==> config.mk <==
export PLATFORM = ihp-sg13g2
export DESIGN_NAME = serial_adder
export DESIGN_NICKNAME = d
export VERILOG_FILES = /design/src/rtl/serial_adder.sv
export SDC_FILE = /design/constraint.sdc
export NUM_CORES = 1
export LEC_CHECK = 0
export BUFFER_PORTS_ARGS = -buffer_cell sg13g2_buf_2
export CORE_MARGIN = 20
export CORE_UTILIZATION = 32
export CTS_BUF_LIST = sg13g2_buf_2
export DETAILED_ROUTE_END_ITERATION = 8
export PLACE_DENSITY_LB_ADDON = 0.08
export SLEW_MARGIN = 10
export SYNTH_ARGS = -nofsm -noshare
export SYNTH_HDL_FRONTEND = slang
export SYNTH_SLANG_ARGS = --single-unit
==> constraint.sdc <==
create_clock -name clk -period 2 [get_ports clk]
set_clock_uncertainty 0.15 [all_clocks]
set_input_delay 0 -clock clk [delete_from_list [all_inputs] [get_ports clk]]
set_output_delay 0 -clock clk [all_outputs]
set_load 0.05 [all_outputs]
==> src/rtl/serial_adder.sv <==
// Bit-serial adder, LSB first: one full-adder cell plus a carry flop, WIDTH cycles per add.
// Define SERIAL_ADDER_OVF_EN to add the registered two's-complement overflow output ovf.
module serial_adder #(
    parameter int WIDTH = 8
) (
    input  logic             clk,
    input  logic             rst_n,
    input  logic             start,
    input  logic [WIDTH-1:0] a,
    input  logic [WIDTH-1:0] b,
    input  logic             cin,
    output logic             busy,
    output logic             done,
    output logic [WIDTH-1:0] sum,
`ifdef SERIAL_ADDER_OVF_EN
    output logic             cout,
    output logic             ovf
`else
    output logic             cout
`endif
);

    localparam int CNT_W = ($clog2(WIDTH) < 1) ? 1 : $clog2(WIDTH);
    localparam logic [CNT_W-1:0] LAST = CNT_W'(WIDTH - 1);

    typedef enum logic [1:0] {
        IDLE  = 2'd0,
        SHIFT = 2'd1,
        DONE  = 2'd2
    } state_t;

    state_t           state;
    state_t           next_state;
    logic [WIDTH-1:0] a_sh;
    logic [WIDTH-1:0] b_sh;
    logic [WIDTH-1:0] sum_q;
    logic [CNT_W-1:0] cnt;
    logic             carry_q;
    logic             cout_q;
    logic             fa_sum;
    logic             fa_cout;
    logic             last_bit;

    assign fa_sum   = a_sh[0] ^ b_sh[0] ^ carry_q;
    assign fa_cout  = (a_sh[0] & b_sh[0]) | (carry_q & (a_sh[0] ^ b_sh[0]));
    assign last_bit = (cnt == LAST);

    always_ff @(posedge clk or negedge rst_n) begin
        if (!rst_n) begin
            state <= IDLE;
        end else begin
            state <= next_state;
        end
    end

    always_comb begin
        next_state = state;
        case (state)
            IDLE:    if (start) next_state = SHIFT;
            SHIFT:   if (last_bit) next_state = DONE;
            DONE:    next_state = start ? SHIFT : IDLE;
            default: next_state = IDLE;
        endcase
    end

    // Operands are only captured when leaving IDLE/DONE, so input wiggles mid-add are ignored.
    always_ff @(posedge clk or negedge rst_n) begin
        if (!rst_n) begin
            a_sh    <= '0;
            b_sh    <= '0;
            sum_q   <= '0;
            cnt     <= '0;
            carry_q <= 1'b0;
            cout_q  <= 1'b0;
        end else begin
            case (state)
                IDLE, DONE: begin
                    if (start) begin
                        a_sh    <= a;
                        b_sh    <= b;
                        carry_q <= cin;
                        cnt     <= '0;
                    end
                end
                SHIFT: begin
                    a_sh    <= a_sh >> 1;
                    b_sh    <= b_sh >> 1;
                    sum_q   <= {fa_sum, sum_q[WIDTH-1:1]};
                    carry_q <= fa_cout;
                    cnt     <= cnt + 1'b1;
                    if (last_bit) cout_q <= fa_cout;
                end
                default: ;
            endcase
        end
    end

`ifdef SERIAL_ADDER_OVF_EN
    logic ovf_q;

    // On the final bit, carry_q is the carry into the MSB.
    always_ff @(posedge clk or negedge rst_n) begin
        if (!rst_n) begin
            ovf_q <= 1'b0;
        end else if (state == SHIFT && last_bit) begin
            ovf_q <= carry_q ^ fa_cout;
        end
    end

    assign ovf = ovf_q;
`endif

    assign busy = (state == SHIFT);
    assign done = (state == DONE);
    assign sum  = sum_q;
    assign cout = cout_q;

endmodule

# After elaboration in Yosys (flattened, before gate mapping)
# Cells that the tools add are included.
word_totals:
  register_bits: 31
  latch_bits: 0
  ram_bits: 0
  rom_bits: 0
  output_inout_bits: 11
  wordCells: 37
  memories: 0
op_classes:
  n_addsub: 1
  multipliers: 0
  div_mod_pow: 0
  order_cmp: 0
  n_eq_ne: 6
  n_shift: 0
  n_mux: 12
  bitwise_logic: 5
  n_reduce_logical: 6
op_table:
  columns: ["op", "count"]
  rows:
  - ["case mux 8 bit (2 select lines)", 2]
  - ["2-to-1 mux 8 bit", 2]
  - ["case mux 2 bit (3 select lines)", 1]
  - ["case mux 3 bit (2 select lines)", 1]
  - ["AND reduction 2 bit", 3]
  - ["2-to-1 mux 2 bit", 2]
  - ["!= test 2 bit (second input constant)", 2]
  - ["adder 3 x 1 -> 3 bit (second input constant)", 1]
  - ["== test 3 bit (second input constant)", 1]
  - ["2-to-1 mux 3 bit", 1]
  - ["bitwise AND 1 bit", 2]
  - ["== test 2 x 1 -> 1 bit (second input constant)", 1]
  - ["== test 2 bit (second input constant)", 1]
  - ["zero test 2 bit", 1]
  - ["2-to-1 mux 1 bit", 2]
  - ["!= test 2 x 1 -> 1 bit (second input constant)", 1]
  - ["case mux 1 bit (2 select lines)", 1]
  - ["nonzero test 2 bit", 1]
  - ["OR reduction 2 bit", 1]
  - ["bitwise XOR 1 bit", 2]
  - ["bitwise OR 1 bit", 1]

# Logic depth before layout (Yosys ltp)
# Gate-level depths: netlist of the first run.
depth:
  depth_word: 4
  ltp_mapped: 5
  ltp_nobuf: 4

# Worst setup path after synthesis of the first run
# OpenSTA, ideal clock, no wires.
synth_path:
  kind: "register -> register"
  startpoint: "register state[0]"
  endpoint: "register cnt[2]"
  arrival_ns: 0.754
  slack_ns: 0.977
  path_stages_with_launch: 6
  n_path_buf: 1
  period_less_slack_ns: 1.023
  path_cell_list: "dfrbpq_1 nand2b_1 buf_2 inv_2 mux2_1 a21o_1"
synth_lines:
  columns: ["element", "line_no", "source"]
  rows:
  - ["start: declaration", "32", "state_t state;"]
  - ["start signal: assignment", "52", "state <= next_state;"]
  - ["== test 2 x 1 -> 1 bit (*)", null, null]
  - ["net busy", "12", "output logic busy,"]
  - ["nonzero test 2 bit (no source line)", null, null]
  - ["AND reduction 2 bit (no source line)", null, null]
  - ["end signal: assignment", "90", "cnt <= cnt + 1'b1;"]
  - ["end: declaration", "37", "logic [CNT_W-1:0] cnt;"]
# Mark *: on every way through the listed nets, which the timed path passes. The rest lies on a longest branch.
# A chain may end at the register's enable or synchronous reset.

# Worst setup path in the final report of the first run
layout_path:
  startpoint: "register state[1]"
  endpoint: "register a_sh[1]"
layout_between:
  elab_chain_cells: 4
layout_lines:
  columns: ["element", "line_no", "source"]
  rows:
  - ["== test 2 bit / zero test 2 bit (equally long branches)", "76", "case (state)"]
  - ["OR reduction 2 bit", "76", null]
  - ["!= test 2 bit (no source line) / nonzero test 2 bit (equally long branches)", null, null]
  - ["AND reduction 2 bit (no source line)", null, null]
  - ["end signal: assignment", "86", "a_sh <= a_sh >> 1;"]
  - ["end: declaration", "34", "logic [WIDTH-1:0] a_sh;"]
# Several ways; a longest one is shown, not always the timed one.

==> reports/metrics.cfg, run 1 <==
[floorplanning]
die_width_um = 130
row_count = 23
starting_density_of_the_core_pct = 33.4
die-height_um = 130
fp.dieArea_mm2 = 0.0170
well_tap_count = 0
core-area_mm2 = 0.00780
floorplan.io_pins = 31

[setup_path]
worst_ep_arrival_time_ns = 1.24
critPathCaptureType = flip-flop
crit_fanout = 8
reg2reg_slack_ns = 0.74
critPathLaunchType = flip-flop
critical_path_class = reg -> reg
critPathRequiredTime_ns = 1.97

[routing]
routed_via_density = 5.44
detailed_route_wire_length_mm = 4.30
antenna_left = 0
routedWlPerCell_um = 24.7
first_iter_violations = 38
num_vias = 947
route.detailed.drc = 0
dr.pass1.iters = 3

[timing]
slew_headroom_pct = 90.9
timing.fmax_mhz = 792
report.final.hold_viol_count = 0
hold-worst-slack_ns = 0.0394
finalSetupViolations = 0
pins_over_their_fanout_limit = 0
setup_total_negative_slack_ns = 0
setup_repair_after_global_routing_missed_its_margin = no
post-route-period-util_pct = 63.2
worst_pin_slew_ns = 0.229
finalMaxSlewViolations = 0
min_setup_slack_post_route_ns = 0.737
period_needed_ns = 1.26

[global_route]
grt_antenna_before_repair = 0
grt_overflow = 0
grtUsageTotal_pct = 3.77
grt_start_max_net_pins = 9
grt_first_pass_wirelength_mm = 6.90
first_global_vias = 1110

[synthesis]
synth_top_cell_area_share_pct = 58.3
syn_avg_cell_area_um2 = 23.9
synth_sequential_area_ratio_pct = 58.3
synth.largest_area_cell = sg13g2_dfrbpq_1
ys_ff_latch = 31
mappedNetlistArea_mm2 = 0.00261
synth.top_cells.by_area = sg13g2_dfrbpq_1 58%, sg13g2_mux2_1 26%, sg13g2_o21ai_1 2.1%
yosysUniqueCellTypes = 20
synthesis.nets = 129
post_synthesis_instance_total = 109
yosysWarningCount = 1

[placed_design]
placement.setup.worst_slack_ns = 0.738
dpl.cell_count = 144
routabilityCongestion = 0.497
io_buffers = 30
place.detailed.hpwl_mm = 3.22

[clocking]
cts-root-buf = sg13g2_buf_2
htreeDepth = 3
clock_path_buffers = 2
cts_tree = done
cts_buffers = 9
cts_resized = 0
clk_latency_worst_skew_pair_ns = 0.24
clkSlewWorstSetupHoldPaths_ns = 0.05
clkSinkCount = 31

[power]
switching_power_mw = 0.636
power.leakage_nw = 301
irDropWorstVdd_mv = 2.73
switching_share_pct = 27.0
combinationalPowerShare_pct = 35.5
seq_power_share_pct = 54.8
p_int_mw = 1.72
cellPowerDensity_mw_per_mm2 = 716
pwr-share-clk_pct = 9.7

[run_status]
run_status = completed

[layout]
area.growth.synth_to_final_pct = 26.1
final_core_utilization_pct = 42.1
num_antenna_cells = 0
finalNonFillerCells = 174
post_route_cells_drive_above_1_share_pct = 24.1
num-nets-final = 195

[flow_run]
maxCapViolCount = 0

[hold_path]
min-delay-path-class = in -> reg

## kinds of logic after synthesis
family	after synthesis	share of synthesized area, %
flops	31	58.3
compound gates	9	3.41
buf+inv	10	4.18
mux	38	26.5
simple gates	19	6.55
xor+xnor	2	1.11
## power groups by stage
stage	Sequential [mW]	Clock, mW	Combinational [mW]
final	1.29	0.228	0.834
after global routing	1.31	0.263	0.898
after global placement	1.30	0	0.805
after floorplan	1.42	0	0.546
after CTS	1.29	0.237	0.847
after detailed placement	1.31	0	0.816
## final timing paths
| kind | start | to | cells past startpoint |
|---|---|---|---|
| setup / recovery | state[1]$_DFFE_PN0P_ | a_sh[1]$_DFFE_PN0P_ | 4 |
| hold / removal | start | a_sh[7]$_DFFE_PN0P_ | 4 |
| setup reg to reg | state[1]$_DFFE_PN0P_ | a_sh[1]$_DFFE_PN0P_ | 4 |
| hold reg to reg | a_sh[7]$_DFFE_PN0P_ | a_sh[7]$_DFFE_PN0P_ | 2 |
| max in group asynchronous | rst_n | b_sh[0]$_DFFE_PN0P_ | 4 |
| min in group asynchronous | rst_n | a_sh[6]$_DFFE_PN0P_ | 2 |
## flip-flops by register name, indices dropped and copies added (netlist names)
name	cells
state	2
a_sh	8
carry_q	1
sum	8
b_sh	8
cout	1
cnt	3
## per-layer routing
metal | track usage (%) | routed length, um
Metal5 | 0 | 0
Metal4 | 0 | 6
Metal3 | 6.22 | 1880
Metal2 | 9.26 | 2410
## what timing repair did
item,in CTS,in global routing
hold buffers,20,0
hold endpoints to repair,20,0
setup buffers,0,0
## per-stage QoR
stage | cell area [um2] | total power, mW
finish | 3290 | 2.35
global route | 3290 | 2.47
CTS | 3290 | 2.38
detailed placement | 2870 | 2.12
global placement | 2870 | 2.11
floorplan | 2610 | 1.96
## layout by cell type (no fill, tap or decap)
cell type / instances
sg13g2_nand3_1: 5
sg13g2_inv_2: 1
sg13g2_nor2b_1: 2
sg13g2_o21ai_1: 6
sg13g2_buf_1: 11
sg13g2_dfrbpq_1: 31
sg13g2_nand2_1: 7
sg13g2_nor3_2: 1
sg13g2_xnor2_1: 1
sg13g2_buf_2: 39
sg13g2_nand2b_2: 1
sg13g2_nor2_1: 1
sg13g2_a21oi_1: 1
sg13g2_mux2_1: 38
sg13g2_xor2_1: 1
sg13g2_inv_1: 4
sg13g2_dlygate4sd3_1: 20
sg13g2_nand2b_1: 1
sg13g2_nor3_1: 1
sg13g2_a21o_1: 2
## area by class of cell
cell class | count | area, um2
clock inverters | 1 | 5.44
repair buffers | 61 | 679
clock buffers | 9 | 81.6
multi-input cells | 68 | 978
fillers | 483 | 4520
inverters | 4 | 23.6
flip-flops and latches | 31 | 1520
## cell usage after synthesis, drive strengths merged
cell type,number
nand2,7
o21ai,6
mux2,38
a21oi,1
nor3,2
inv,4
a21o,2
buf,6
nor2,1
nand3,5
dfrbpq,31
nor2b,2
xor2,1
nand2b,2
xnor2,1
## worst max-delay path, cell delays in order (launching register included)
cell and delay [ns]:
sg13g2_dfrbpq_1 0.19, sg13g2_nand2b_1 0.14, sg13g2_buf_1 0.21, sg13g2_buf_1 0.25, sg13g2_mux2_1 0.21
(Power assumes the default switching activity.)
==> inputs of run 2 (changes only) <==
- ABC_AREA: default -> 1
- clock period: 2 -> 1.1 ns (I/O delays scaled with it)
==> run 2 against run 1 <==
Die area up 0.72%. Clock-buffer cell count unchanged. Via count up 35%. Critical path type unchanged. Largest cell class unchanged. Largest power group unchanged. Highest routed layer unchanged.
==> reports/metrics.cfg, run 2 <==
[run_status]
run_status = completed

[synthesis]
mappedNetlistArea_mm2 = 0.00263  ; +1.0%
netlist_top_cells_count = 32 x sg13g2_nand2_1, 31 x sg13g2_dfrbpq_1, 25 x sg13g2_o21ai_1
post_synthesis_instance_total = 166  ; +52%
yosysWarningCount = 1  ; unchanged
synthesis.nets = 186  ; +44%
synth.largest_area_cell = sg13g2_dfrbpq_1
synth_sequential_area_ratio_pct = 57.7  ; -0.60 points
syn_avg_cell_area_um2 = 15.9  ; -34%
yosysUniqueCellTypes = 15  ; -25%
synth_most_common_cell = sg13g2_nand2_1
ys_ff_latch = 31  ; unchanged
synth.top_cells.by_area = sg13g2_dfrbpq_1 58%, sg13g2_nand2_1 8.8%, sg13g2_o21ai_1 8.6%
synth_top_flop_cell = sg13g2_dfrbpq_1
synth_top_cell_area_share_pct = 57.7  ; -0.60 points

[routing]
dr.pass1.iters = 4  ; +1
antenna_left = 0  ; unchanged
routedWlPerCell_um = 21.0  ; -15%
first_iter_violations = 35  ; -7.9%
route.detailed.drc = 0  ; unchanged
num_vias = 1282  ; +35%
detailed_route_wire_length_mm = 5.05  ; +18%
routed_via_density = 5.34  ; -1.9%

[placed_design]
io_buffers = 30  ; unchanged
placement.cell_area_mm2 = 0.00296  ; +2.9%
place.detailed.hpwl_mm = 3.84  ; +19%
routabilityCongestion = 0.511  ; +2.8%

[clocking]
cts_buffers = 9  ; unchanged
clk_latency_worst_skew_pair_ns = 0.25  ; about the same
clkSlewWorstSetupHoldPaths_ns = 0.06  ; about the same
cts_tree = done
htreeDepth = 3  ; unchanged
clock_path_buffers = 2  ; unchanged
clkSinkCount = 31  ; unchanged
cts-root-buf = sg13g2_buf_2

[floorplanning]
well_tap_count = 0  ; unchanged
starting_density_of_the_core_pct = 33.6  ; +0.17 points
core-area_mm2 = 0.00785  ; +0.53%
die_width_um = 131  ; +0.36%
row_count = 23  ; unchanged
floorplan.io_pins = 31  ; unchanged
fp.dieArea_mm2 = 0.0171  ; +0.72%
die-height_um = 131  ; +0.36%

[setup_path]
crit_slowest_cell = sg13g2_dfrbpq_1
worst_ep_arrival_time_ns = 1.03  ; -0.21 ns
cp_num_buf_inv = 3  ; +1
r2r.worst_path.cells = 5  ; +1
critical_path_class = reg -> reg
crit_path_cell_trace = inv_2 -> nand2_2 -> buf_2 -> buf_2 -> mux2_1
critPathLaunchType = flip-flop
critPathMaxStageDelay_ns = 0.21  ; -0.04 ns
critPathCaptureType = flip-flop
crit_path_frequent_cell = sg13g2_buf_2
path_delay_family = buffers and inverters
crit_fanout = 8  ; unchanged
cp_num_cells = 5  ; +1
critPathRequiredTime_ns = 1.08  ; -0.89 ns

[layout]
area.growth.synth_to_final_pct = 29.0
nFillCells = 496  ; +2.7%
multiInputGateArea_um2 = 904  ; -7.6%
final_common_cell = sg13g2_buf_2
num_antenna_cells = 0  ; unchanged
layout.area.seq_mm2 = 0.00152  ; +0.12%
most_frequent_cells_in_the_layout = 44 x sg13g2_buf_2, 32 x sg13g2_nand2_1, 30 x sg13g2_dfrbpq_1
num-nets-final = 261  ; +34%
post_route_cells_drive_above_1_share_pct = 21.7  ; -2.5 points
post-route-cell-area_mm2 = 0.00340  ; +3.4%

[timing]
slew_headroom_pct = 90.8  ; about the same
report.final.hold_viol_count = 0  ; unchanged
post-route-period-util_pct = 95.1  ; +32 points
period_needed_ns = 1.05  ; -0.217 ns
setup_total_negative_slack_ns = 0  ; unchanged
hold-worst-slack_ns = 0.157  ; +0.117 ns
worst_pin_slew_ns = 0.230  ; +0.000787 ns
finalSetupViolations = 0  ; unchanged
timing.fmax_mhz = 956  ; +21%
pins_over_their_fanout_limit = 0  ; unchanged
setup_repair_after_global_routing_missed_its_margin = no
finalMaxSlewViolations = 0  ; unchanged

[global_route]
grt_antenna_before_repair = 0  ; unchanged
grt_overflow = 0  ; unchanged
grtUsageTotal_pct = 4.40  ; +0.62 points
grt_start_max_net_pins = 9  ; unchanged
first_global_vias = 1372  ; +24%
grt_first_pass_wirelength_mm = 8.18  ; +18%

[power]
total_power_mw = 4.60  ; +96%
power.leakage_nw = 296  ; -1.8%
cellPowerDensity_mw_per_mm2 = 1360  ; +89%
irDropWorstVdd_mv = 7.15  ; +160%

[flow_run]
maxCapViolCount = 0  ; unchanged

[hold_path]
min-delay-path-class = reg -> reg
hold_depth = 2  ; -2

## run 2: changes by cell type in the layout (fill, tap and decap cells not counted), sizes merged, moves of 2 or more
| cell | before | now |
|---|---|---|
| a21oi | 1 | 6 |
| mux2 | 38 | 1 |
| nand3 | 5 | 13 |
| nor2b | 2 | 0 |
| buf | 50 | 60 |
| nor2 | 1 | 10 |
| a21o | 2 | 0 |
| inv | 5 | 24 |
| o21ai | 6 | 25 |
| nand2 | 7 | 35 |
| nand2b | 2 | 13 |
## run 2: tightest hold or removal path, stage by stage (launching register included)
cell and delay (ns):
sg13g2_dfrbpq_1 0.17, sg13g2_inv_1 0.04, sg13g2_o21ai_1 0.06
## run 2: cell families (layout without fill, tap and decap cells)
logic type / Yosys count / in the layout / share of synthesized area [%]
multiplexers: 1 / 1 / 0.689
AO/OA/AOI/OAI: 31 / 31 / 10.7
AND/OR/NAND/NOR: 74 / 74 / 22.9
buffers and inverters: 29 / 103 / 7.99
flip-flops: 31 / 31 / 57.7
## run 2: path summary, 6_finish.rpt
kind | startpoint | end | slack, ns
max | state[1]$_DFFE_PN0P_ | sum[0]$_DFFE_PN0P_ | 0.05
min | a_sh[6]$_DFFE_PN0P_ | a_sh[6]$_DFFE_PN0P_ | 0.16
max reg2reg | state[1]$_DFFE_PN0P_ | sum[0]$_DFFE_PN0P_ | 0.05
min reg2reg | a_sh[6]$_DFFE_PN0P_ | a_sh[6]$_DFFE_PN0P_ | 0.16
max in group asynchronous | rst_n | a_sh[5]$_DFFE_PN0P_ | 0.29
min in group asynchronous | rst_n | b_sh[1]$_DFFE_PN0P_ | 0.20
## run 2: final cells by class
type                       instances  area share (%)
sequential                        31            44.8
clock inverter                     1           0.160
multi-input combinational        106            26.6
timing repair buffer              70            22.3
inverter                          23            3.74
clock buffer                       9            2.40
## run 2: report_power, final
part | switching [mW] | internal [mW]
clock network | 0.253 | 0.163
registers | 0.149 | 2.28
logic | 1.11 | 0.654
total | 1.51 | 3.09
## run 2: what timing repair did
| action | 4_1_cts | 5_1_grt |
|---|---|---|
| pin swaps | 1 | 1 |
| endpoints found under the hold margin | 25 | 0 |
| endpoints found under the setup margin | 1 | 9 |
| hold buffers | 19 | 0 |
| gates cloned | 0 | 0 |
| resized for setup | 3 | 1 |
| setup buffers | 3 | 2 |
## run 2: layer usage
metal   up-vias  wire length [um]  GRT usage (%)
Metal5        -                 0              0
Metal4        0                59              0
Metal3       14              2280           6.93
Metal2      568              2710           11.2
Metal1      700                 -              -
## run 2: per-stage QoR
stage	instances	setup slack (ns)	utilization (%)
after floorplan	166	0.149	-
after global placement	207	0.0807	37.7
after detailed placement	207	0.0557	37.7
after CTS	239	0.0329	43.2
after global routing	240	0.00426	43.3
final	240	0.0538	43.3
